--- config.mk ---
export PLATFORM = asap7
export DESIGN_NAME = id_stage
export DESIGN_NICKNAME = d
export VERILOG_FILES = /design/src/rtl/id_stage.sv
export SDC_FILE = /design/constraint.sdc
export NUM_CORES = 1
export LEC_CHECK = 0
export ABC_AREA = 1
export ABC_CLOCK_PERIOD_IN_PS = 620
export CAP_MARGIN = 20
export CORE_MARGIN = 1.2
export CORE_UTILIZATION = 55
export CORNER = BC
export CTS_BUF_LIST = BUFx2_ASAP7_75t_R BUFx4_ASAP7_75t_R BUFx8_ASAP7_75t_R
export DETAILED_ROUTE_END_ITERATION = 16
export DONT_BUFFER_PORTS = 1
export PLACE_DENSITY = 0.73
export SETUP_SLACK_MARGIN = 20.0
export SYNTH_ARGS = -nofsm -noshare
export SYNTH_HDL_FRONTEND = slang
export SYNTH_SLANG_ARGS = --single-unit
--- constraint.sdc ---
# times in ps, capacitances in fF
create_clock -name clk -period 620 [get_ports clk]
set_input_delay 155 -clock clk [delete_from_list [all_inputs] [get_ports clk]]
set_output_delay 155 -clock clk [all_outputs]
set_load 0.5 [all_outputs]
--- src/rtl/id_stage.sv ---
// Instruction-decode stage: register-file addressing, immediate/control decode,
// load-use hazard detection and the ID/EX pipeline register.
module id_stage #(
    parameter int unsigned RFW = 5,
    parameter int unsigned DW  = 32,
    parameter int unsigned IW  = 32
) (
    input  logic           clk,
    input  logic           rst,
    input  logic           if_valid,
    input  logic [IW-1:0]  if_inst,
    input  logic [31:0]    if_pc,
    input  logic           flush,
    output logic [RFW-1:0] rf_reg1,
    output logic [RFW-1:0] rf_reg2,
    input  logic [DW-1:0]  rf_reg1data,
    input  logic [DW-1:0]  rf_reg2data,
    output logic           stall,
    output logic           ex_valid,
    output logic [IW-1:0]  ex_inst,
    output logic [31:0]    ex_pc,
    output logic [DW-1:0]  ex_rs1data,
    output logic [DW-1:0]  ex_rs2data,
    output logic [31:0]    ex_imm,
    output logic [RFW-1:0] ex_rd,
    output logic           ex_regwrite,
    output logic           ex_memread,
    output logic           ex_memwrite,
    output logic           ex_illegal,
    output logic [15:0]    stall_count
);

    localparam int unsigned CW = 16;
    localparam logic [CW-1:0] CNT_MAX = '1;

    localparam logic [6:0] OP_R      = 7'h33;
    localparam logic [6:0] OP_IMM    = 7'h13;
    localparam logic [6:0] OP_LOAD   = 7'h03;
    localparam logic [6:0] OP_JALR   = 7'h67;
    localparam logic [6:0] OP_STORE  = 7'h23;
    localparam logic [6:0] OP_BRANCH = 7'h63;
    localparam logic [6:0] OP_LUI    = 7'h37;
    localparam logic [6:0] OP_AUIPC  = 7'h17;
    localparam logic [6:0] OP_JAL    = 7'h6F;

    logic [6:0]     opcode;
    logic [RFW-1:0] rd;
    logic           fmt_r, fmt_i, fmt_s, fmt_b, fmt_u, fmt_j;
    logic           illegal;
    logic           uses_rs1, uses_rs2;
    logic           regwrite, memread, memwrite;
    logic [31:0]    imm;
    logic           hazard;

    assign opcode  = if_inst[6:0];
    assign rd      = RFW'(if_inst[11:7]);
    assign rf_reg1 = RFW'(if_inst[19:15]);
    assign rf_reg2 = RFW'(if_inst[24:20]);

    // Format classification; anything unlisted is illegal.
    always_comb begin
        fmt_r   = 1'b0;
        fmt_i   = 1'b0;
        fmt_s   = 1'b0;
        fmt_b   = 1'b0;
        fmt_u   = 1'b0;
        fmt_j   = 1'b0;
        illegal = 1'b0;
        case (opcode)
            OP_R:                      fmt_r   = 1'b1;
            OP_IMM, OP_LOAD, OP_JALR:  fmt_i   = 1'b1;
            OP_STORE:                  fmt_s   = 1'b1;
            OP_BRANCH:                 fmt_b   = 1'b1;
            OP_LUI, OP_AUIPC:          fmt_u   = 1'b1;
            OP_JAL:                    fmt_j   = 1'b1;
            default:                   illegal = 1'b1;
        endcase
    end

    // Immediate generation, sign-extended from inst[31].
    always_comb begin
        imm = 32'h0;
        if (fmt_i) begin
            imm = {{20{if_inst[31]}}, if_inst[31:20]};
        end else if (fmt_s) begin
            imm = {{20{if_inst[31]}}, if_inst[31:25], if_inst[11:7]};
        end else if (fmt_b) begin
            imm = {{19{if_inst[31]}}, if_inst[31], if_inst[7],
                   if_inst[30:25], if_inst[11:8], 1'b0};
        end else if (fmt_u) begin
            imm = {if_inst[31:12], 12'h000};
        end else if (fmt_j) begin
            imm = {{11{if_inst[31]}}, if_inst[31], if_inst[19:12],
                   if_inst[20], if_inst[30:21], 1'b0};
        end
    end

    assign uses_rs1 = fmt_r | fmt_i | fmt_s | fmt_b;
    assign uses_rs2 = fmt_r | fmt_s | fmt_b;
    assign regwrite = (fmt_r | fmt_i | fmt_u | fmt_j) && (rd != '0);
    assign memread  = (opcode == OP_LOAD);
    assign memwrite = (opcode == OP_STORE);

    // Load in EX whose destination feeds an operand of the instruction in ID.
    assign hazard = if_valid && ex_valid && ex_memread && (ex_rd != '0) &&
                    ((uses_rs1 && (rf_reg1 == ex_rd)) ||
                     (uses_rs2 && (rf_reg2 == ex_rd)));

    assign stall = hazard && !flush;

    // ID/EX register: reset, then flush/stall bubble, then normal capture.
    always_ff @(posedge clk) begin
        if (rst) begin
            ex_valid    <= 1'b0;
            ex_inst     <= '0;
            ex_pc       <= '0;
            ex_rs1data  <= '0;
            ex_rs2data  <= '0;
            ex_imm      <= '0;
            ex_rd       <= '0;
            ex_regwrite <= 1'b0;
            ex_memread  <= 1'b0;
            ex_memwrite <= 1'b0;
            ex_illegal  <= 1'b0;
            stall_count <= '0;
        end else begin
            if (flush || hazard) begin
                ex_valid    <= 1'b0;
                ex_regwrite <= 1'b0;
                ex_memread  <= 1'b0;
                ex_memwrite <= 1'b0;
                ex_illegal  <= 1'b0;
            end else begin
                ex_valid    <= if_valid;
                ex_inst     <= if_inst;
                ex_pc       <= if_pc;
                ex_rs1data  <= rf_reg1data;
                ex_rs2data  <= rf_reg2data;
                ex_imm      <= imm;
                ex_rd       <= rd;
                ex_regwrite <= if_valid && regwrite && !illegal;
                ex_memread  <= if_valid && memread;
                ex_memwrite <= if_valid && memwrite;
                ex_illegal  <= if_valid && illegal;
            end
            if (stall && (stall_count != CNT_MAX)) begin
                stall_count <= stall_count + CW'(1);
            end
        end
    end

endmodule

Word level (Yosys, flattened, before mapping)
Index checks and enable logic that the tools add are counted.

$add $sub $neg: 1. Multiply operators: 0. Divide/modulo/power cells: 0. $lt $le $gt $ge: 0. Eq/ne operators: 12. Shifts and indexed selects: 0. Multiplexer cells: 12. Bitwise operators: 7. Reductions and logical operators: 23.

Operator list (number): 32-bit two-way mux (5); 7-bit by 6-bit equality test with 1-bit output (second input constant) (3); 7-bit equality test (second input constant) (3); 16-bit by 1-bit adder with 16-bit output (second input constant) (1); 16-bit inequality test (second input constant) (1); 7-bit by 5-bit equality test with 1-bit output (second input constant) (2); 1-bit logical AND (14); 5-bit equality test (2); 5-bit nonzero test (2); 9-bit OR reduction (1); 7-bit by 2-bit equality test with 1-bit output (second input constant) (1); 1-bit two-way mux (7); 1-bit OR (7); 2-bit OR reduction (2); 3-bit OR reduction (1); 1-bit logical OR (2); 1-bit logical NOT (1).

Flip-flop bits (word level): 186. Latch bits: 0. Memory bits (writable): 0. Memory bits (read-only): 0. Bits of input ports: 132. Logic and storage cells: 67. Memories: 0.

Logic depth before layout (Yosys ltp)
Gate-level depths: netlist (run 1).

Depth after elaboration: 11. Mapped depth: 12. Mapped depth without buffers: 10.

Worst setup path before layout (run 1)
Ideal clock, no wire load.

Path type: in2out. From: input if_inst[0]. To: output stall. Arrival: 258.6 ps. Setup slack: 206.4 ps. Stages on the path: 6. Path buffers: 0. Cell sequence: AND2x2 NAND2x2 AOI21x1 INVx2 OAI21x1 AND4x1.

Word-level cells in the longest chain between the ends: 10.

Ends and longest elaborated chain: start: declaration (RTL line 11) `input logic [IW-1:0] if_inst,`; 7-bit by 2-bit equality test with 1-bit output, or another cell as far along (RTL line 69) `case (opcode)`; 3-bit OR reduction; 1-bit two-way mux (RTL line 69); 1-bit OR (3 in a row) (RTL line 98) `assign uses_rs1 = fmt_r | fmt_i | fmt_s | fmt_b;`; 1-bit logical AND (RTL line 106) `((uses_rs1 && (rf_reg1 == ex_rd)) ||`; 1-bit logical OR * (RTL line 106); 1-bit logical AND * (RTL line 105) `assign hazard = if_valid && ex_valid && ex_memread && (ex_rd != '0) &&`; 1-bit logical AND * (RTL line 109) `assign stall = hazard && !flush;`; end: declaration (RTL line 18) `output logic stall,`.

Mark *: on every way between the ends. The rest lies on a longest branch, timed or not.

Worst setup path after layout (run 1)
From: input rst. To: register ex_illegal.

Word-level cells in the longest chain between the ends: 1.

Ends and longest elaborated chain: start: declaration (RTL line 9) `input logic rst,`; 2-bit OR reduction (no line); end signal: assignment (RTL line 144) `ex_illegal <= if_valid && illegal;`; end: declaration (RTL line 29) `output logic ex_illegal,`.

No other way between the ends. A chain may end at the register's enable or synchronous reset.

==> results of run 1 <==
-- final timing paths --
check	from	to	slack, ps	depth (start not counted)
min reg2reg	ex_rs1data[24]$_SDFFE_PP0N_	ex_rs1data[24]$_SDFFE_PP0N_	36	1
max reg2reg	ex_inst[9]$_SDFFE_PP0N_	ex_rs2data[20]$_SDFFE_PP0N_	270	8
max	rst	ex_illegal$_SDFF_PP0_	197	4
min	ex_rs1data[24]$_SDFFE_PP0N_	ex_rs1data[24]$_SDFFE_PP0N_	36	1
-- stage by stage --
stage	worst slack, ps	instances
final	197	1193
after global routing	194	1193
after CTS	198	1193
after detailed placement	196	1161
after global placement	197	1161
after floorplan	206	1123
-- cells in the final DEF, fill, tap and decap left out, types with 6 or more instances in the layout --
master | netlist | layout
INVx1 | 316 | 316
DFFHQNx1 | 181 | 181
AO21x1 | 155 | 155
AOI21x1 | 137 | 137
NOR2x1 | 89 | 89
NAND2x1 | 39 | 39
AND3x1 | 19 | 19
AND2x2 | 18 | 18
OAI21x1 | 18 | 18
BUFx8 | 0 | 17
XOR2x2 | 14 | 14
NAND3x1 | 12 | 12
OA21x2 | 11 | 11
AOI211x1 | 9 | 9
OR4x1 | 7 | 7
XNOR2x2 | 6 | 6
-- area by class of cell --
type	count	area (sq um)
multi-input cells	544	55.9
clock inverters	14	3.19
inverters	320	14.1
repair buffers	4	0.467
fillers	1227	97.4
well taps	112	3.27
clock buffers	18	3.08
flip-flops and latches	181	52.8
-- Yosys cell counts, drive strengths merged, types with 2 or more instances --
master / count / area (sq um)
DFFHQN: 181 / 52.8
NAND3: 12 / 1.92
AND3: 19 / 1.66
AO21: 155 / 13.6
AND2: 18 / 1.57
OA21: 11 / 1.12
OAI21: 18 / 2.10
NOR2: 90 / 7.93
AOI211: 9 / 1.57
XOR2: 14 / 2.25
NAND2: 40 / 3.56
BUF: 78 / 6.02
XNOR2: 6 / 0.962
AOI22: 2 / 0.292
AOI21: 137 / 16.0
INV: 320 / 14.1
OR4: 7 / 0.714
-- power breakdown --
| part | internal, mW | switching (mW) |
|---|---|---|
| logic | 0.0512 | 0.0603 |
| registers | 0.464 | 0.0205 |
| clock network | 0.153 | 0.201 |
-- critical path, cell delays in order --
cell	delay (ps)
INVx1	162
AND2x2	29
AND2x2	20
AND3x1	19
-- per-layer routing --
metal | routed length (um) | global-route usage | vias to the layer above
M5 | 190 | 0.0427 | 0
M7 | 0 | 0 | -
M4 | 350 | 0.0623 | 217
M2 | 965 | 0.210 | 4164
M3 | 1120 | 0.179 | 555
M1 | - | - | 3271
M6 | 0 | 0 | 0
-- state kept, by name, summed over array words and instances (netlist names) --
signal and count:
ex_inst 32, ex_valid 1, ex_memwrite 1, ex_illegal 1
ex_rs1data 32, ex_regwrite 1, ex_memread 1, ex_pc 32
ex_rs2data 32, stall_count 16, ex_imm 32
-- cell families after synthesis --
kind of cell | Yosys count | synth area share
compound gates | 334 | 0.271
xor+xnor | 20 | 0.0249
buf+inv | 398 | 0.156
flops | 181 | 0.410
simple gates | 190 | 0.138
==> results.py, run 1 <==
metrics = {
    "route": {
        "routed_wl_mm": 2.63,
        "dr.first_iter.drc_count": 150,
        "dr_total_vias": 8207,
        "drcViolationCount": 0,
        "vias_per_cell": 6.88,
        "dr.pass1.iters": 4,
        "wl_per_cell_um": 2.20,
        "antenna_left": 0,
    },
    "job": {
        "drv_cap": 0,
    },
    "global_routing": {
        "grt_first_pass_wirelength_mm": 4.07,
        "grt_pass1_vias": 7772,
        "grt_max_degree": 161,
        "overflow": 0,
        "grt.total_usage": 0.0996,
    },
    "finish": {
        "fin_util": 0.577,
        "layout.nets": 1200,
        "area_growth_pct": 3.12,
        "diodes": 0,
        "drive_gt1_frac": 0.0851,
        "fin_area_sq_um": 133,
    },
    "place": {
        "dp_hpwl_mm": 1.90,
        "place_area_sq_um": 127,
        "port_buffers": 0,
        "gp_congestion": 0.534,
    },
    "synth": {
        "netlist_instances": 1123,
        "synth_area_per_cell_sq_um": 0.115,
        "yosys.cell_types.count": 28,
        "synth-seq-cells": 181,
        "syn_nets": 1255,
        "synth_area_sq_um": 129,
        "synth_seq_area_share": 0.410,
        "synth_ff_type": "DFFHQNx1",
        "yosysWarningCount": 1,
        "async_reset_ff_frac": 0,
    },
    "power": {
        "p_per_area_nw_per_um2": 7150,
        "p_leak_nw": 67.9,
        "ir_drop_mv": 2.19,
        "fin_total_pwr_mw": 0.950,
    },
    "worst_setup_path": {
        "cp_max_fo": 152,
        "worstPathArrival_ps": 472,
        "crit_path_start_kind": "primary input",
        "critPathRequiredTime_ps": 669,
        "endpoint_kind": "flop",
        "path_class": "primary input to flop",
    },
    "sta": {
        "period_share": 0.682,
        "slew_violations": 0,
        "fmaxAchievable_ghz": 2.36,
        "setup_viol": 0,
        "whs_ps": 36.0,
        "rsz0062_at_grt": "no",
        "layout_min_cycle_time_ps": 423,
        "finalHoldViolations": 0,
        "slew_headroom": 0.0764,
        "tightest_slew_ps": 296,
        "setup_tns_ps": 0,
        "fin_skew_ps": 5.65,
    },
    "floorplanning": {
        "ios": 329,
        "die_w_um": 17.7,
        "row_count": 56,
        "die-area_sq_um": 313,
        "die_y_um": 17.7,
        "core_sq_um": 230,
        "initial_core_util": 0.559,
    },
    "clock_tree": {
        "cts.sinks": 181,
        "clk_pin_slew_ps": 16,
        "cts_resized": 0,
        "cts_max_level": 4,
        "root_buffer": "BUFx4",
        "postCtsHoldBufs": 0,
        "tritoncts": "built",
        "post-cts-setup-buffer-count": 0,
        "clockBufferDepth": 2,
        "clk_latency_ps": 61,
        "cts_buffers": 17,
    },
    "run_status": {
        "status": "finished clean",
    },
    "hold_path": {
        "hold_path.class": "flop to flop",
    },
}
No activity file was read; power rests on OpenSTA's default activity.
==> inputs of run 2 (changes only) <==
Settings changed: ABC_CLOCK_PERIOD_IN_PS 620 to 420.
Clock period 620 ps to 420 ps, I/O delays scaled along.
==> run 2 against run 1 <==
  * The flow now finishes with violations (slew limit, setup timing)
  * Setup slack worse by 210 ps
  * Register-to-register slack worse by 280 ps
  * Sequential share of layout area fell by 0.25 points
  * Clock skew shrank 0.27 ps
  * Sequential cell count did not move
  * Utilization grew 0.37 points
  * Sequential power up 47%
  * Wire length grew 0.46%
  * Critical endpoint is now ex_inst[11]$_SDFFE_PP0N_
==> results.py, run 2 (synthesis gave the netlist of run 1 again) <==
metrics = {
    "clock_tree": {
        "tritoncts": "built",
        "clk_pin_slew_ps": 18,
        "cts.sinks": 181,
        "cts_resized": 0,
        "cts_buffers": 17,
        "root_buffer": "BUFx4",
        "clk_latency_ps": 61,
        "postCtsHoldBufs": 0,
        "post-cts-setup-buffer-count": 0,
        "cts_max_level": 4,
        "clockBufferDepth": 2,
    },
    "sta": {
        "finalHoldViolations": 0,
        "fin_skew_ps": 5.38,
        "slew_headroom": -0.565,
        "tightest_slew_ps": 501,
        "fin_ws_ps": -14.4,
        "setup_viol": 41,
        "slew_violations": 94,
        "fmaxAchievable_ghz": 2.30,
        "layout_min_cycle_time_ps": 434,
        "rsz0062_at_grt": "no",
        "period_share": 1.03,
    },
    "run_status": {
        "status": "finished with violations",
        "violations": "slew limit, setup timing",
    },
    "floorplanning": {
        "row_count": 56,
        "initial_core_util": 0.559,
        "die_w_um": 17.7,
        "die-area_sq_um": 313,
        "ios": 329,
        "core_sq_um": 230,
        "die_y_um": 17.7,
    },
    "route": {
        "antenna_left": 0,
        "vias_per_cell": 6.82,
        "dr_total_vias": 8203,
        "routed_wl_mm": 2.64,
        "dr.first_iter.drc_count": 135,
        "wl_per_cell_um": 2.20,
        "dr.pass1.iters": 4,
        "drcViolationCount": 0,
    },
    "hold_path": {
        "min_to": "ex_rs1data[28]$_SDFFE_PP0N_",
        "whs_path_depth": 1,
        "min_from": "ex_rs1data[28]$_SDFFE_PP0N_",
        "hold_path.class": "flop to flop",
    },
    "worst_setup_path": {
        "rr_worst_depth": 8,
        "r2r_end": "ex_inst[11]$_SDFFE_PP0N_",
        "r2r-start": "ex_inst[7]$_SDFFE_PP0N_",
        "crit_path_frequent_cell": "AOI21x1",
        "r2r_slack_ps": -14,
        "crit_path_start_kind": "flop",
        "critPathRequiredTime_ps": 468,
        "critPathSlowestCell": "AO21x1",
        "cp_cell_sequence": "XOR2x2 -> AND2x2 -> NAND3x1 -> OAI21x1 -> AOI21x1 -> BUFx24 -> AO21x1 -> AOI21x1",
        "cp_max_fo": 160,
        "endpoint_kind": "flop",
        "max_stage_delay_ps": 69,
        "worstPathArrival_ps": 483,
        "path_class": "flop to flop",
    },
    "finish": {
        "layout.nets": 1209,
        "drive_gt1_frac": 0.0927,
        "diodes": 0,
        "fill_cells": 1216,
        "mostFrequentLayoutCell": "INVx1",
        "fin_area_sq_um": 134,
        "area_growth_pct": 3.78,
        "final_cell_mix": "316 x INVx1, 181 x DFFHQNx1, 155 x AO21x1",
    },
    "place": {
        "gp_congestion": 0.545,
        "port_buffers": 0,
        "dp_hpwl_mm": 1.96,
        "place_area_sq_um": 128,
    },
    "global_routing": {
        "overflow": 0,
        "grt_pass1_vias": 7766,
        "grt_first_pass_wirelength_mm": 4.10,
        "grt_max_degree": 161,
        "grt.total_usage": 0.100,
    },
    "power": {
        "p_leak_nw": 68.8,
        "ir_drop_mv": 3.17,
        "p_per_area_nw_per_um2": 10400,
        "fin_total_pwr_mw": 1.40,
    },
    "job": {
        "drv_cap": 0,
    },
}
==> run 2: layout make-up <==
type	instances	area, sq um	share of cell area
Inverter	320	14.1	0.105
Tap cell	112	3.27	0.0244
Clock inverter	15	3.08	0.0230
Clock buffer	17	2.90	0.0217
Timing Repair Buffer	13	1.60	0.0120
Sequential cell	181	52.8	0.395
Multi-Input combinational cell	544	55.9	0.418
==> run 2: through the flow <==
stage | setup WS [ps] | utilization | std cells | hold slack, ps | setup TNS [ps]
after floorplan | 106 | - | 1123 | 35.1 | 0
after global placement | 94.1 | 0.555 | 1170 | 35.8 | 0
after detailed placement | 92.8 | 0.555 | 1170 | 36.1 | 0
after CTS | 91.3 | 0.580 | 1202 | 36.3 | 0
after global routing | 85.8 | 0.580 | 1202 | 36.9 | 0
final | -14.4 | 0.580 | 1202 | 36.0 | -289
==> run 2: routing by layer <==
metal | routed length [um] | global-route usage | share of wire | vias up
M7 | 0 | 0 | 0 | -
M6 | 0 | 0 | 0 | 2
M5 | 171 | 0.0401 | 0.065 | 2
M4 | 361 | 0.0655 | 0.14 | 196
M3 | 1140 | 0.179 | 0.43 | 528
M2 | 973 | 0.211 | 0.37 | 4186
M1 | - | - | - | 3289
==> run 2: how the worst max path moves through the flow <==
stage                                       start                     endpoint
final                     ex_inst[7]$_SDFFE_PP0N_     ex_inst[11]$_SDFFE_PP0N_
after global placement                 if_inst[0]  ex_rs2data[21]$_SDFFE_PP0N_
after global routing      ex_inst[7]$_SDFFE_PP0N_                        stall
after floorplan                        if_inst[0]                        stall
after CTS                 ex_inst[7]$_SDFFE_PP0N_                        stall
after detailed placement               if_inst[0]      ex_imm[21]$_SDFFE_PP0N_
==> run 2: worst max-delay path, delay by kind of cell (launching register included) <==
kind | cells | cell delay (ps)
AO/OA/AOI/OAI | 4 | 111
flip-flops | 1 | 65
XOR/XNOR | 1 | 33
buffers and inverters | 1 | 30
AND/OR/NAND/NOR | 2 | 25
==> run 2: power breakdown <==
group,switching (mW),internal [mW],total (mW)
clock network,0.296,0.215,0.511
registers,0.0303,0.685,0.715
logic,0.0898,0.0795,0.169
